$ cat src/rtl/glitch_seq_pkg.sv
// Shared types, LFSR polynomial and the per-bit fault function for glitch_sequencer.
package glitch_seq_pkg;

  typedef enum logic [1:0] {
    REPLACE = 2'b00,
    FLIP    = 2'b01,
    RANDOM  = 2'b10,
    STUCK   = 2'b11
  } mode_e;

  typedef enum logic [2:0] {
    IDLE,
    ARMED,
    DELAY,
    GLITCH,
    DONE
  } state_e;

  localparam logic [31:0] LFSR_POLY = 32'h8020_0003;

  // All fault modes are bitwise, so this is evaluated lane by lane across any WIDTH.
  function automatic logic fault_word(input mode_e mode, input logic din, input logic value,
                                      input logic mask, input logic rnd, input logic hold);
    logic res;
    case (mode)
      REPLACE: res = mask ? value : din;
      FLIP:    res = din ^ mask;
      RANDOM:  res = mask ? rnd : din;
      default: res = mask ? hold : din;
    endcase
    return res;
  endfunction

endpackage

$ cat src/rtl/glitch_lfsr.sv
// 32-bit Galois LFSR (right-shifting) that free-runs whenever reset is low.
module glitch_lfsr
  import glitch_seq_pkg::*;
#(
  parameter logic [31:0] SEED = 32'hACE1_0001
) (
  input  logic        clk,
  input  logic        reset,
  output logic [31:0] q
);

  always_ff @(posedge clk or posedge reset) begin
    if (reset) q <= SEED;
    else       q <= (q >> 1) ^ (q[0] ? LFSR_POLY : 32'h0);
  end

endmodule

$ cat src/rtl/glitch_sequencer.sv
// Inline multi-channel fault injector: registered passthrough with an armed, delayed,
// timed glitch window. Define GLITCH_SEQ_REPEAT_EN for repeated windows per arm.
//
// state  | meaning
// IDLE   | passthrough, waiting for arm (config latched on arm)
// ARMED  | config frozen, waiting for trigger
// DELAY  | counting down delay_cfg cycles
// GLITCH | out register takes faulted data, counting down duration
// DONE   | one-cycle done pulse, then IDLE
module glitch_sequencer
  import glitch_seq_pkg::*;
#(
  parameter int          WIDTH     = 32,
  parameter int          N_CH      = 4,
  parameter int          CNT_W     = 16,
  parameter logic [31:0] LFSR_SEED = 32'hACE1_0001
) (
  input  logic                  clk,
  input  logic                  reset,
  input  logic [N_CH*WIDTH-1:0] in,
  output logic [N_CH*WIDTH-1:0] out,
  input  logic                  arm,
  input  logic                  trigger,
  input  logic                  abort,
  input  logic [CNT_W-1:0]      delay_cfg,
  input  logic [CNT_W-1:0]      duration_cfg,
  input  logic [1:0]            mode_cfg,
  input  logic [WIDTH-1:0]      value_cfg,
  input  logic [WIDTH-1:0]      mask_cfg,
  input  logic [N_CH-1:0]       ch_sel_cfg,
`ifdef GLITCH_SEQ_REPEAT_EN
  input  logic [7:0]            repeat_cfg,
`endif
  output logic                  busy,
  output logic                  glitch_active,
  output logic                  done
);

  state_e             state, state_nxt;
  logic [CNT_W-1:0]   cnt, cnt_nxt;
  logic [CNT_W-1:0]   delay_l, duration_l;
  mode_e              mode_l;
  logic [WIDTH-1:0]   value_l, mask_l;
  logic [N_CH-1:0]    ch_sel_l;
  logic [31:0]        lfsr_q;
  logic [WIDTH-1:0]   lfsr_w;
  logic [N_CH*WIDTH-1:0] rnd_all, out_nxt;
  logic               fire, latch_cfg;
`ifdef GLITCH_SEQ_REPEAT_EN
  logic [7:0]         rep_left, rep_left_nxt;
`endif

  glitch_lfsr #(.SEED(LFSR_SEED)) u_lfsr (
    .clk   (clk),
    .reset (reset),
    .q     (lfsr_q)
  );

  // Replicate or truncate the LFSR word, then rotate per channel so channels differ.
  always_comb begin
    lfsr_w = '0;
    for (int i = 0; i < WIDTH; i++) lfsr_w[i] = lfsr_q[i % 32];
  end

  for (genvar k = 0; k < N_CH; k++) begin : g_rot
    localparam int ROT = (k * 7) % WIDTH;
    assign rnd_all[k*WIDTH +: WIDTH] = (lfsr_w << ROT) | (lfsr_w >> (WIDTH - ROT));
  end

  assign fire      = (state == GLITCH) && !abort;
  assign latch_cfg = (state == IDLE) && arm && !abort;

  // STUCK holds masked bits by feeding the out register back into itself.
  always_comb begin
    out_nxt = in;
    for (int k = 0; k < N_CH; k++) begin
      for (int b = 0; b < WIDTH; b++) begin
        if (fire && ch_sel_l[k])
          out_nxt[k*WIDTH+b] = fault_word(mode_l, in[k*WIDTH+b], value_l[b], mask_l[b],
                                          rnd_all[k*WIDTH+b], out[k*WIDTH+b]);
      end
    end
  end

  always_comb begin
    state_nxt = state;
    cnt_nxt   = cnt;
`ifdef GLITCH_SEQ_REPEAT_EN
    rep_left_nxt = rep_left;
`endif
    if (abort) begin
      state_nxt = IDLE;
    end else begin
      case (state)
        IDLE: if (arm) state_nxt = ARMED;
        ARMED: begin
          if (trigger) begin
            if (delay_l != '0) begin
              state_nxt = DELAY;
              cnt_nxt   = delay_l;
            end else if (duration_l != '0) begin
              state_nxt = GLITCH;
              cnt_nxt   = duration_l;
            end else begin
              state_nxt = DONE;
            end
          end
        end
        DELAY: begin
          if (cnt == CNT_W'(1)) begin
            if (duration_l != '0) begin
              state_nxt = GLITCH;
              cnt_nxt   = duration_l;
            end else begin
              state_nxt = DONE;
            end
          end else begin
            cnt_nxt = cnt - CNT_W'(1);
          end
        end
        GLITCH: begin
          if (cnt == CNT_W'(1)) begin
`ifdef GLITCH_SEQ_REPEAT_EN
            if (rep_left != 8'd0) begin
              rep_left_nxt = rep_left - 8'd1;
              if (delay_l != '0) begin
                state_nxt = DELAY;
                cnt_nxt   = delay_l;
              end else begin
                state_nxt = GLITCH;
                cnt_nxt   = duration_l;
              end
            end else begin
              state_nxt = DONE;
            end
`else
            state_nxt = DONE;
`endif
          end else begin
            cnt_nxt = cnt - CNT_W'(1);
          end
        end
        DONE:    state_nxt = IDLE;
        default: state_nxt = IDLE;
      endcase
    end
  end

  always_ff @(posedge clk or posedge reset) begin
    if (reset) begin
      state         <= IDLE;
      cnt           <= '0;
      delay_l       <= '0;
      duration_l    <= '0;
      mode_l        <= REPLACE;
      value_l       <= '0;
      mask_l        <= '0;
      ch_sel_l      <= '0;
      out           <= '0;
      busy          <= 1'b0;
      glitch_active <= 1'b0;
      done          <= 1'b0;
`ifdef GLITCH_SEQ_REPEAT_EN
      rep_left      <= 8'd0;
`endif
    end else begin
      state         <= state_nxt;
      cnt           <= cnt_nxt;
      out           <= out_nxt;
      busy          <= (state_nxt == ARMED) || (state_nxt == DELAY) || (state_nxt == GLITCH);
      glitch_active <= fire;
      done          <= (state == DONE) && !abort;
`ifdef GLITCH_SEQ_REPEAT_EN
      rep_left      <= latch_cfg ? repeat_cfg : rep_left_nxt;
`endif
      if (latch_cfg) begin
        delay_l    <= delay_cfg;
        duration_l <= duration_cfg;
        mode_l     <= mode_e'(mode_cfg);
        value_l    <= value_cfg;
        mask_l     <= mask_cfg;
        ch_sel_l   <= ch_sel_cfg;
      end
    end
  end

endmodule

$ cat config.mk
export PLATFORM = ihp-sg13g2
export DESIGN_NAME = glitch_sequencer
export DESIGN_NICKNAME = d
export VERILOG_FILES = /design/src/rtl/glitch_seq_pkg.sv /design/src/rtl/glitch_lfsr.sv /design/src/rtl/glitch_sequencer.sv
export SDC_FILE = /design/constraint.sdc
export NUM_CORES = 1
export LEC_CHECK = 0
export BUFFER_PORTS_ARGS = -buffer_cell sg13g2_buf_4
export CORE_AREA = 17 17 240 298
export CTS_CLUSTER_SIZE = 4
export DETAILED_ROUTE_END_ITERATION = 10
export DIE_AREA = 0 0 257 315
export PLACE_DENSITY = 0.81
export SYNTH_ARGS = -nofsm -noshare
export SYNTH_HDL_FRONTEND = slang
export SYNTH_SLANG_ARGS = --single-unit
$ cat constraint.sdc
create_clock -name clk -period 8.2 [get_ports clk]
set_input_delay 0.41 -clock clk [delete_from_list [all_inputs] [get_ports clk]]
set_output_delay 0.41 -clock clk [all_outputs]
set_load 0.005 [all_outputs]
$ cat ihp-sg13g2_excerpts/config.mk
# Some lines of ihp-sg13g2/config.mk
# The design's config.mk overrides what is set with ?=.
export DONT_USE_CELLS += \
sg13g2_lgcp_1 \
sg13g2_sighold \
sg13g2_slgcp_1 \
sg13g2_dfrbp_2
export IO_PLACER_V ?= Metal2
export IO_PLACER_H ?= Metal3
export MIN_ROUTING_LAYER    ?= Metal2
export MAX_ROUTING_LAYER    ?= Metal5
$ cat ihp-sg13g2_excerpts/tech.lef
# Some lines of ihp-sg13g2/lef/sg13g2_tech.lef
LAYER Metal2
  TYPE ROUTING ;
  DIRECTION VERTICAL ;
  PITCH 0.48 ;
  WIDTH 0.20 ;
END Metal2
LAYER Metal3
  TYPE ROUTING ;
  DIRECTION HORIZONTAL ;
  PITCH 0.42 ;
  WIDTH 0.20 ;
END Metal3
LAYER Metal4
  TYPE ROUTING ;
  DIRECTION VERTICAL ;
  PITCH 0.48 ;
  WIDTH 0.20 ;
END Metal4
LAYER Metal5
  TYPE ROUTING ;
  DIRECTION HORIZONTAL ;
  PITCH 0.42 ;
  WIDTH 0.20 ;
END Metal5
# Some lines of ihp-sg13g2/lef/sg13g2_stdcell.lef
SITE CoreSite
  CLASS CORE ;
  SIZE 0.48 BY 3.78 ;
END CoreSite
$ cat ihp-sg13g2_excerpts/setRC.tcl
# Some lines of ihp-sg13g2/setRC.tcl
# Resistance in kohm and capacitance in pF, per um of wire. Final timing uses extracted values instead.
set_layer_rc -layer Metal2 -resistance 2.53519E-03 -capacitance 1.69121E-04
set_layer_rc -layer Metal3 -resistance 1.54329E-03 -capacitance 1.82832E-04
set_layer_rc -layer Metal4 -resistance 6.31424E-04 -capacitance 1.66454E-04
set_layer_rc -layer Metal5 -resistance 6.84051E-04 -capacitance 8.57431E-05
set_wire_rc -signal -resistance 2.07259E-03 -capacitance 1.73072E-04
set_wire_rc -clock -resistance 2.48603E-03 -capacitance 1.44812E-04
$ cat ihp-sg13g2_excerpts/cells.lib
/* Excerpt of the cell library that the flow read, with its values unchanged. It holds, for a
   selection of cell families, the type with the most instances after synthesis. Some cells of the
   worst setup path after synthesis are included. Some of that path's arcs have their delay table,
   in full. Other cells, attributes and tables are omitted. */
/* ihp-sg13g2/lib/sg13g2_stdcell_typ_1p20V_25C.lib */
library (sg13g2_stdcell_typ_1p20V_25C) {
  delay_model : table_lookup;
  capacitive_load_unit (1,pf);
  leakage_power_unit : "1pW";
  time_unit : "1ns";
  voltage_unit : "1V";
  input_threshold_pct_fall : 50;
  input_threshold_pct_rise : 50;
  nom_temperature : 25;
  nom_voltage : 1.2;
  output_threshold_pct_fall : 50;
  output_threshold_pct_rise : 50;
  slew_lower_threshold_pct_fall : 20;
  slew_lower_threshold_pct_rise : 20;
  slew_upper_threshold_pct_fall : 80;
  slew_upper_threshold_pct_rise : 80;
  operating_conditions (sg13g2_stdcell_typ_1p20V_25C) {
    process : 1;
    temperature : 25;
    voltage : 1.2;
  }
  lu_table_template (TIMING_DELAY_7x7ds1) {
    variable_1 : input_net_transition;
    variable_2 : total_output_net_capacitance;
  }
  cell (sg13g2_a21oi_1) {
    area : 9.072;
    cell_leakage_power : 114.477;
    pin (Y) {
      direction : "output";
      function : "!((A1*A2)+B1)";
    }
    pin (A1) {
      direction : "input";
      capacitance : 0.00301392;
      rise_capacitance : 0.00298592;
      fall_capacitance : 0.00304192;
    }
    pin (A2) {
      direction : "input";
      capacitance : 0.00304949;
      rise_capacitance : 0.00309582;
      fall_capacitance : 0.00300316;
    }
    pin (B1) {
      direction : "input";
      capacitance : 0.00287829;
      rise_capacitance : 0.0029488;
      fall_capacitance : 0.00280779;
    }
  }
  cell (sg13g2_and3_1) {
    area : 12.7008;
    pin (X) {
      direction : "output";
      function : "(A*B*C)";
      timing () {
        related_pin : "C";
        timing_sense : positive_unate;
        timing_type : combinational;
        cell_rise (TIMING_DELAY_7x7ds1) {
          index_1 ("0.0186, 0.0966, 0.174, 0.3294, 0.6408, 1.263, 2.5074");
          index_2 ("0.001, 0.0234, 0.039, 0.0648, 0.108, 0.18, 0.3");
          values ( \
            "0.102966, 0.178324, 0.22243, 0.294124, 0.413739, 0.612853, 0.944214", \
            "0.132, 0.208011, 0.252019, 0.323793, 0.443281, 0.642261, 0.973695", \
            "0.152779, 0.230248, 0.274508, 0.346346, 0.466001, 0.665074, 0.997022", \
            "0.18448, 0.264937, 0.309197, 0.381143, 0.500783, 0.699853, 1.03113", \
            "0.230182, 0.31692, 0.361601, 0.433694, 0.553215, 0.752401, 1.08406", \
            "0.288852, 0.39, 0.4359, 0.508476, 0.62829, 0.827051, 1.15799", \
            "0.366046, 0.489932, 0.541633, 0.617824, 0.73948, 0.938305, 1.27002" \
          );
        }
      }
    }
    pin (A) {
      direction : "input";
      capacitance : 0.00253572;
      rise_capacitance : 0.0025286;
      fall_capacitance : 0.00254283;
    }
    pin (B) {
      direction : "input";
      capacitance : 0.00251441;
      rise_capacitance : 0.00255653;
      fall_capacitance : 0.00247229;
    }
    pin (C) {
      direction : "input";
      capacitance : 0.00252248;
      rise_capacitance : 0.00257661;
      fall_capacitance : 0.00246835;
    }
  }
  cell (sg13g2_buf_4) {
    area : 14.5152;
    pin (X) {
      direction : "output";
      function : "A";
      timing () {
        related_pin : "A";
        timing_sense : positive_unate;
        timing_type : combinational;
        cell_rise (TIMING_DELAY_7x7ds1) {
          index_1 ("0.0186, 0.0966, 0.174, 0.3294, 0.6408, 1.263, 2.5074");
          index_2 ("0.001, 0.0936, 0.156, 0.2592, 0.432, 0.72, 1.2");
          values ( \
            "0.0708627, 0.146472, 0.190494, 0.262318, 0.382614, 0.582578, 0.915767", \
            "0.112562, 0.189354, 0.233147, 0.305124, 0.425221, 0.625319, 0.958699", \
            "0.142069, 0.221334, 0.264958, 0.336668, 0.456993, 0.657009, 0.989728", \
            "0.186016, 0.270647, 0.313167, 0.384914, 0.504516, 0.704125, 1.03711", \
            "0.250398, 0.343617, 0.387176, 0.458528, 0.576566, 0.774763, 1.10751", \
            "0.343592, 0.452729, 0.497676, 0.567669, 0.685707, 0.882699, 1.21466", \
            "0.476174, 0.609273, 0.659483, 0.731131, 0.84833, 1.04444, 1.3752" \
          );
        }
      }
    }
    pin (A) {
      direction : "input";
      capacitance : 0.00370215;
      rise_capacitance : 0.0038592;
      fall_capacitance : 0.00354511;
    }
  }
  cell (sg13g2_dfrbpq_1) {
    area : 48.9888;
    cell_leakage_power : 510.516;
    pin (Q) {
      direction : "output";
      function : "IQ";
    }
    pin (CLK) {
      direction : "input";
      capacitance : 0.00276968;
      rise_capacitance : 0.00296935;
      fall_capacitance : 0.00253673;
    }
    pin (D) {
      direction : "input";
      capacitance : 0.00141962;
      rise_capacitance : 0.00140953;
      fall_capacitance : 0.00142972;
    }
    pin (RESET_B) {
      direction : "input";
      capacitance : 0.00508666;
      rise_capacitance : 0.00509659;
      fall_capacitance : 0.00507838;
    }
    ff (IQ,IQN) {
      clear : "RESET_B'";
      clocked_on : "CLK";
      next_state : "D";
    }
  }
  cell (sg13g2_mux2_1) {
    area : 18.144;
    cell_leakage_power : 246.339;
    pin (X) {
      direction : "output";
      function : "(!S*A0)+(S*A1)";
    }
    pin (A0) {
      direction : "input";
      capacitance : 0.00278055;
      rise_capacitance : 0.00282301;
      fall_capacitance : 0.00273808;
    }
    pin (A1) {
      direction : "input";
      capacitance : 0.00288461;
      rise_capacitance : 0.0029269;
      fall_capacitance : 0.00284232;
    }
    pin (S) {
      direction : "input";
      capacitance : 0.00505031;
      rise_capacitance : 0.00509659;
      fall_capacitance : 0.00500403;
    }
  }
  cell (sg13g2_nor2_1) {
    area : 7.2576;
    pin (Y) {
      direction : "output";
      function : "!(A+B)";
      timing () {
        related_pin : "B";
        timing_sense : negative_unate;
        timing_type : combinational;
        cell_rise (TIMING_DELAY_7x7ds1) {
          index_1 ("0.0186, 0.0966, 0.174, 0.3294, 0.6408, 1.263, 2.5074");
          index_2 ("0.001, 0.0234, 0.039, 0.0648, 0.108, 0.18, 0.3");
          values ( \
            "0.0354437, 0.167884, 0.257977, 0.406183, 0.654438, 1.06774, 1.75696", \
            "0.0583183, 0.203188, 0.293381, 0.442158, 0.690831, 1.10461, 1.79402", \
            "0.0706742, 0.236449, 0.327929, 0.476635, 0.725244, 1.14, 1.82824", \
            "0.0875366, 0.294866, 0.395804, 0.54924, 0.798443, 1.21217, 1.90141", \
            "0.110238, 0.382659, 0.507416, 0.682432, 0.944948, 1.36212, 2.05097", \
            "0.139966, 0.503209, 0.664244, 0.885028, 1.19355, 1.64636, 2.34522", \
            "0.178398, 0.659607, 0.878351, 1.16965, 1.5666, 2.11326, 2.89652" \
          );
        }
      }
    }
    pin (A) {
      direction : "input";
      capacitance : 0.00304068;
      rise_capacitance : 0.00301218;
      fall_capacitance : 0.00306918;
    }
    pin (B) {
      direction : "input";
      capacitance : 0.00291906;
      rise_capacitance : 0.00299277;
      fall_capacitance : 0.00284534;
    }
  }
  cell (sg13g2_o21ai_1) {
    area : 9.072;
    cell_leakage_power : 126.64;
    pin (Y) {
      direction : "output";
      function : "!((A1+A2)*B1)";
    }
    pin (A1) {
      direction : "input";
      capacitance : 0.00337155;
      rise_capacitance : 0.00346418;
      fall_capacitance : 0.00327892;
    }
    pin (A2) {
      direction : "input";
      capacitance : 0.0033406;
      rise_capacitance : 0.00352754;
      fall_capacitance : 0.00315366;
    }
    pin (B1) {
      direction : "input";
      capacitance : 0.00320963;
      rise_capacitance : 0.00329962;
      fall_capacitance : 0.00311964;
    }
  }
}
## Cells and area after synthesis, for the excerpt's cell types

Instances and area:

| cell type | count | area (sq um) |
|---|---|---|
| dfrbpq_1 | 284 | 13,912.8 |
| a21oi_1 | 202 | 1,832.5 |
| o21ai_1 | 153 | 1,388.0 |
| mux2_1 | 135 | 2,449.4 |
| buf_4 | 24 | 348.4 |
| nor2_1 | 19 | 137.9 |
| and3_1 | 1 | 12.7 |
| other types (29) | 1,000 | 10,567.0 |
| all cells | 1,818 | 30,648.8 |

## Slew, load and delay along the worst setup path after synthesis

No wires, ideal clock.

| launch | value |
|---|---|
| kind | input port to flip-flop |
| input arrival | 0.4100 ns |

Arc by arc:

| cell type | arc | edge in and out | slew at the input (ns) | output load (pF) | cell delay (ns) | output arrival (ns) |
|---|---|---|---|---|---|---|
| buf_2 | A -> X | fall -> fall | 0.0000 | 0.0138 | 0.0695 | 0.4795 |
| nor2_1 | B -> Y | fall -> rise | 0.0337 | 0.0080 | 0.0819 | 0.5614 |
| and3_1 | C -> X | rise -> rise | 0.0858 | 0.0039 | 0.1377 | 0.6991 |
| buf_4 | A -> X | rise -> rise | 0.0359 | 0.0118 | 0.0890 | 0.7880 |
| and2_1 | B -> X | rise -> rise | 0.0301 | 0.0087 | 0.0991 | 0.8872 |
| buf_8 | A -> X | rise -> rise | 0.0489 | 0.0306 | 0.0822 | 0.9694 |
| buf_4 | A -> X | rise -> rise | 0.0300 | 0.0308 | 0.1014 | 1.0707 |
| nand2_1 | B -> Y | rise -> fall | 0.0478 | 0.0050 | 0.0618 | 1.1325 |
| mux2_1 | S -> X | fall -> rise | 0.0588 | 0.0014 | 0.1340 | 1.2665 |

| end of the path | value |
|---|---|
| data arrival time | 1.2665 ns |
| data required time | 8.0827 ns |
| path slack | 6.8162 ns |

==> results.json <==
{
  "status": "finished with violations",
  "violations": "max-fanout violations",
  "path_class": "reg2reg",
  "cts_tree": "built",
  "slew_headroom_pct": 83.2,
  "cp_slowest_stage_delay_ns": 0.28,
  "die_h_um": 315,
  "synth_ff_type": "dfrbpq_1",
  "area_growth_pct": 29.6,
  "period_minus_slack_ns": 2.37,
  "synthCells": 1818,
  "grt_antenna_before_repair": 0,
  "synth-seq-cells": 284,
  "ys_seq_area_share_pct": 45.4,
  "place.gp.congestion": 0.557,
  "rsz0062_at_grt": "false",
  "synth_area_um2": 30700,
  "drt_iter0_markers": 1525,
  "ir_drop_mv": 4.26,
  "yosysWarnings": 1,
  "fin_crit_sh_pct": 28.8,
  "synth_area_leaders": "dfrbpq_1 45%, mux2_1 8.0%, a21oi_1 6.0%, o21ai_1 4.5%, a21o_1 4.0%",
  "critPathLaunchType": "flop",
  "crit_start": "mode_l[0]",
  "dp_hpwl_um": 67800,
  "taps": 0,
  "finalHoldViolCount": 0,
  "timing.fmax_mhz": 423,
  "grt_pass1_wl_um": 123000,
  "cts_num_sinks": 284,
  "io_buffers": 365,
  "clkTransAtPathRegs_ns": 0.02,
  "cts.htree.levels": 4,
  "clk-insertion-delay-late_ns": 0.41,
  "yosysMostFrequentCell": "dfrbpq_1",
  "reg2regPathDepth": 12,
  "p_per_area_nw_per_um2": 158,
  "layout-drive-gt1-share_pct": 20.6,
  "p_total_uw": 6290,
  "post_drt_wl_per_cell_um": 37.1,
  "synth_fp_nets": 2053,
  "cts_resized": 0,
  "setup_viol": 0,
  "critical_path_required_ns": 8.47,
  "drv_fanout": 1,
  "synth_common_cells": "284 x dfrbpq_1, 202 x a21oi_1, 153 x o21ai_1, 135 x mux2_1, 128 x nand2_1",
  "layout.nets": 2534,
  "regToRegSetupSlack_ns": 5.83,
  "grt_pass1_vias": 15500,
  "overflow": 0,
  "crit_chain": "buf_1 -> buf_1 -> buf_1 -> buf_1 -> buf_1 -> buf_1 -> buf_1 -> or3_1 -> nand3_1 -> a22oi_1 -> o21ai_1 -> a21oi_1",
  "design.die.area_um2": 81000,
  "clockBufferDepth": 3,
  "slew_violations": 0,
  "root_buffer": "buf_8",
  "route.detailed.drc": 0,
  "grt_usage_pct": 13.5,
  "utilization_pct": 64.6,
  "ctsHoldBuffers": 0,
  "antenna_cells": 0,
  "num_vias": 16200,
  "synth_area_leader_cell": "dfrbpq_1",
  "tightest_slew_ns": 0.420,
  "r2r_end": "out[6]",
  "avgSynthCellArea_um2": 16.9,
  "tns_ns": 0,
  "reg2reg_from": "mode_l[0]",
  "synth_top_area_share_pct": 45.4,
  "yosysUniqueCellTypes": 36,
  "maxCapViolCount": 0,
  "io_pins": 366,
  "wl_metal3_um": 35900,
  "leakage_uw": 1.73,
  "final_antenna_net_count": 0,
  "arrival_ns": 2.64,
  "slowest_stage": "dfrbpq_1",
  "initial_utilization_pct": 49.9,
  "num_rows": 73,
  "crit_end": "out[6]",
  "grt_max_degree": 17,
  "skew_ns": 0.0204,
  "core_area_um2": 61500,
  "cts_setup_buffers": 0,
  "endpoint_kind": "flop",
  "firstDrtPassIters": 5,
  "routed-wl-metal4_um": 6980,
  "crit_top_cell": "buf_1",
  "die_w_um": 257,
  "numCtsBuffers": 88,
  "hold_path.class": "in2reg",
  "wl_metal2_um": 42500,
  "vias_per_cell": 7.04,
  "wirelength_um": 85400,
  "crit_fanout": 8
}
-- final cells by class --
class | count | area [um2]
clock buffers | 97 | 4380
fillers | 2877 | 21700
inverters | 26 | 142
multi-input cells | 1287 | 14200
flip-flops and latches | 284 | 13900
repair buffers | 612 | 7090
-- power by group --
part,switching (uW),total [uW],internal (uW)
registers,180,2380,2200
logic,857,1610,751
clock network,597,2300,1700
-- placed cells by master, fill, tap and decap left out, drive strengths merged --
cell type / synthesis / layout
a21o: 97 / 97
a21oi: 205 / 205
a221oi: 12 / 12
a22oi: 98 / 98
and2: 18 / 18
and3: 1 / 1
buf: 221 / 709
dfrbpq: 284 / 284
inv: 26 / 26
mux2: 135 / 135
mux4: 22 / 22
nand2: 128 / 128
nand2b: 89 / 89
nand3: 99 / 99
nand3b: 3 / 3
nand4: 3 / 3
nor2: 20 / 20
nor2b: 25 / 25
nor3: 17 / 17
nor4: 15 / 15
o21ai: 153 / 153
or2: 100 / 100
or3: 33 / 33
or4: 3 / 3
xnor2: 8 / 8
xor2: 3 / 3
-- kinds of logic after synthesis --
family                 Yosys count  synth area share (%)
AND/OR/NAND/NOR                554                  16.4
XOR/XNOR                        11                 0.521
buffers and inverters          247                  8.28
AO/OA/AOI/OAI                  565                  18.7
flip-flops                     284                  45.4
multiplexers                   157                  10.7
-- flip-flops by register name, indices dropped and copies added (netlist names) --
name and count:
u_lfsr.q 32, mask_l 32, mode_l 2, cnt 16, value_l 32, duration_l 16, busy 1, glitch_active 1
ch_sel_l 4, state 3, out 128, delay_l 16, done 1
-- worst min path at each step --
stage	start	to	slack [ns]	cells past startpoint
detailed placement	u_lfsr.q[27]	u_lfsr.q[26]	0.20	0
floorplan	u_lfsr.q[8]	u_lfsr.q[7]	0.19	0
global placement	u_lfsr.q[27]	u_lfsr.q[26]	0.20	0
finish	in[51]	out[51]	0.17	3
CTS	in[51]	out[51]	0.11	3
global route	in[51]	out[51]	0.11	3
-- worst max-delay path: cells and delay by family (launching register included) --
family	cells	cell delay (ns)
buffers and inverters	7	1.43
DFF	1	0.28
AOI/OAI and AO/OA	3	0.27
and+or+nand+nor	2	0.26
-- routing by layer --
metal | up-vias | global-route usage (%) | share of wire (%)
Metal5 | - | 0 | 0.094
Metal1 | 7673 | - | -
Metal4 | 16 | 1.61 | 8.2
Metal2 | 7648 | 33.9 | 50
Metal3 | 892 | 19.9 | 42
-- metrics by stage --
stage / setup WS, ns / hold WS, ns / cells / instance area (um2)
floorplan: 2.79 / 0.191 / 1818 / 30700
global placement: 5.77 / 0.196 / 2209 / 35300
detailed placement: 5.67 / 0.200 / 2209 / 35300
CTS: 5.87 / 0.111 / 2306 / 39700
global route: 5.66 / 0.114 / 2306 / 39700
finish: 5.83 / 0.171 / 2306 / 39700
Note: power is estimated with default switching activity, not from simulation.
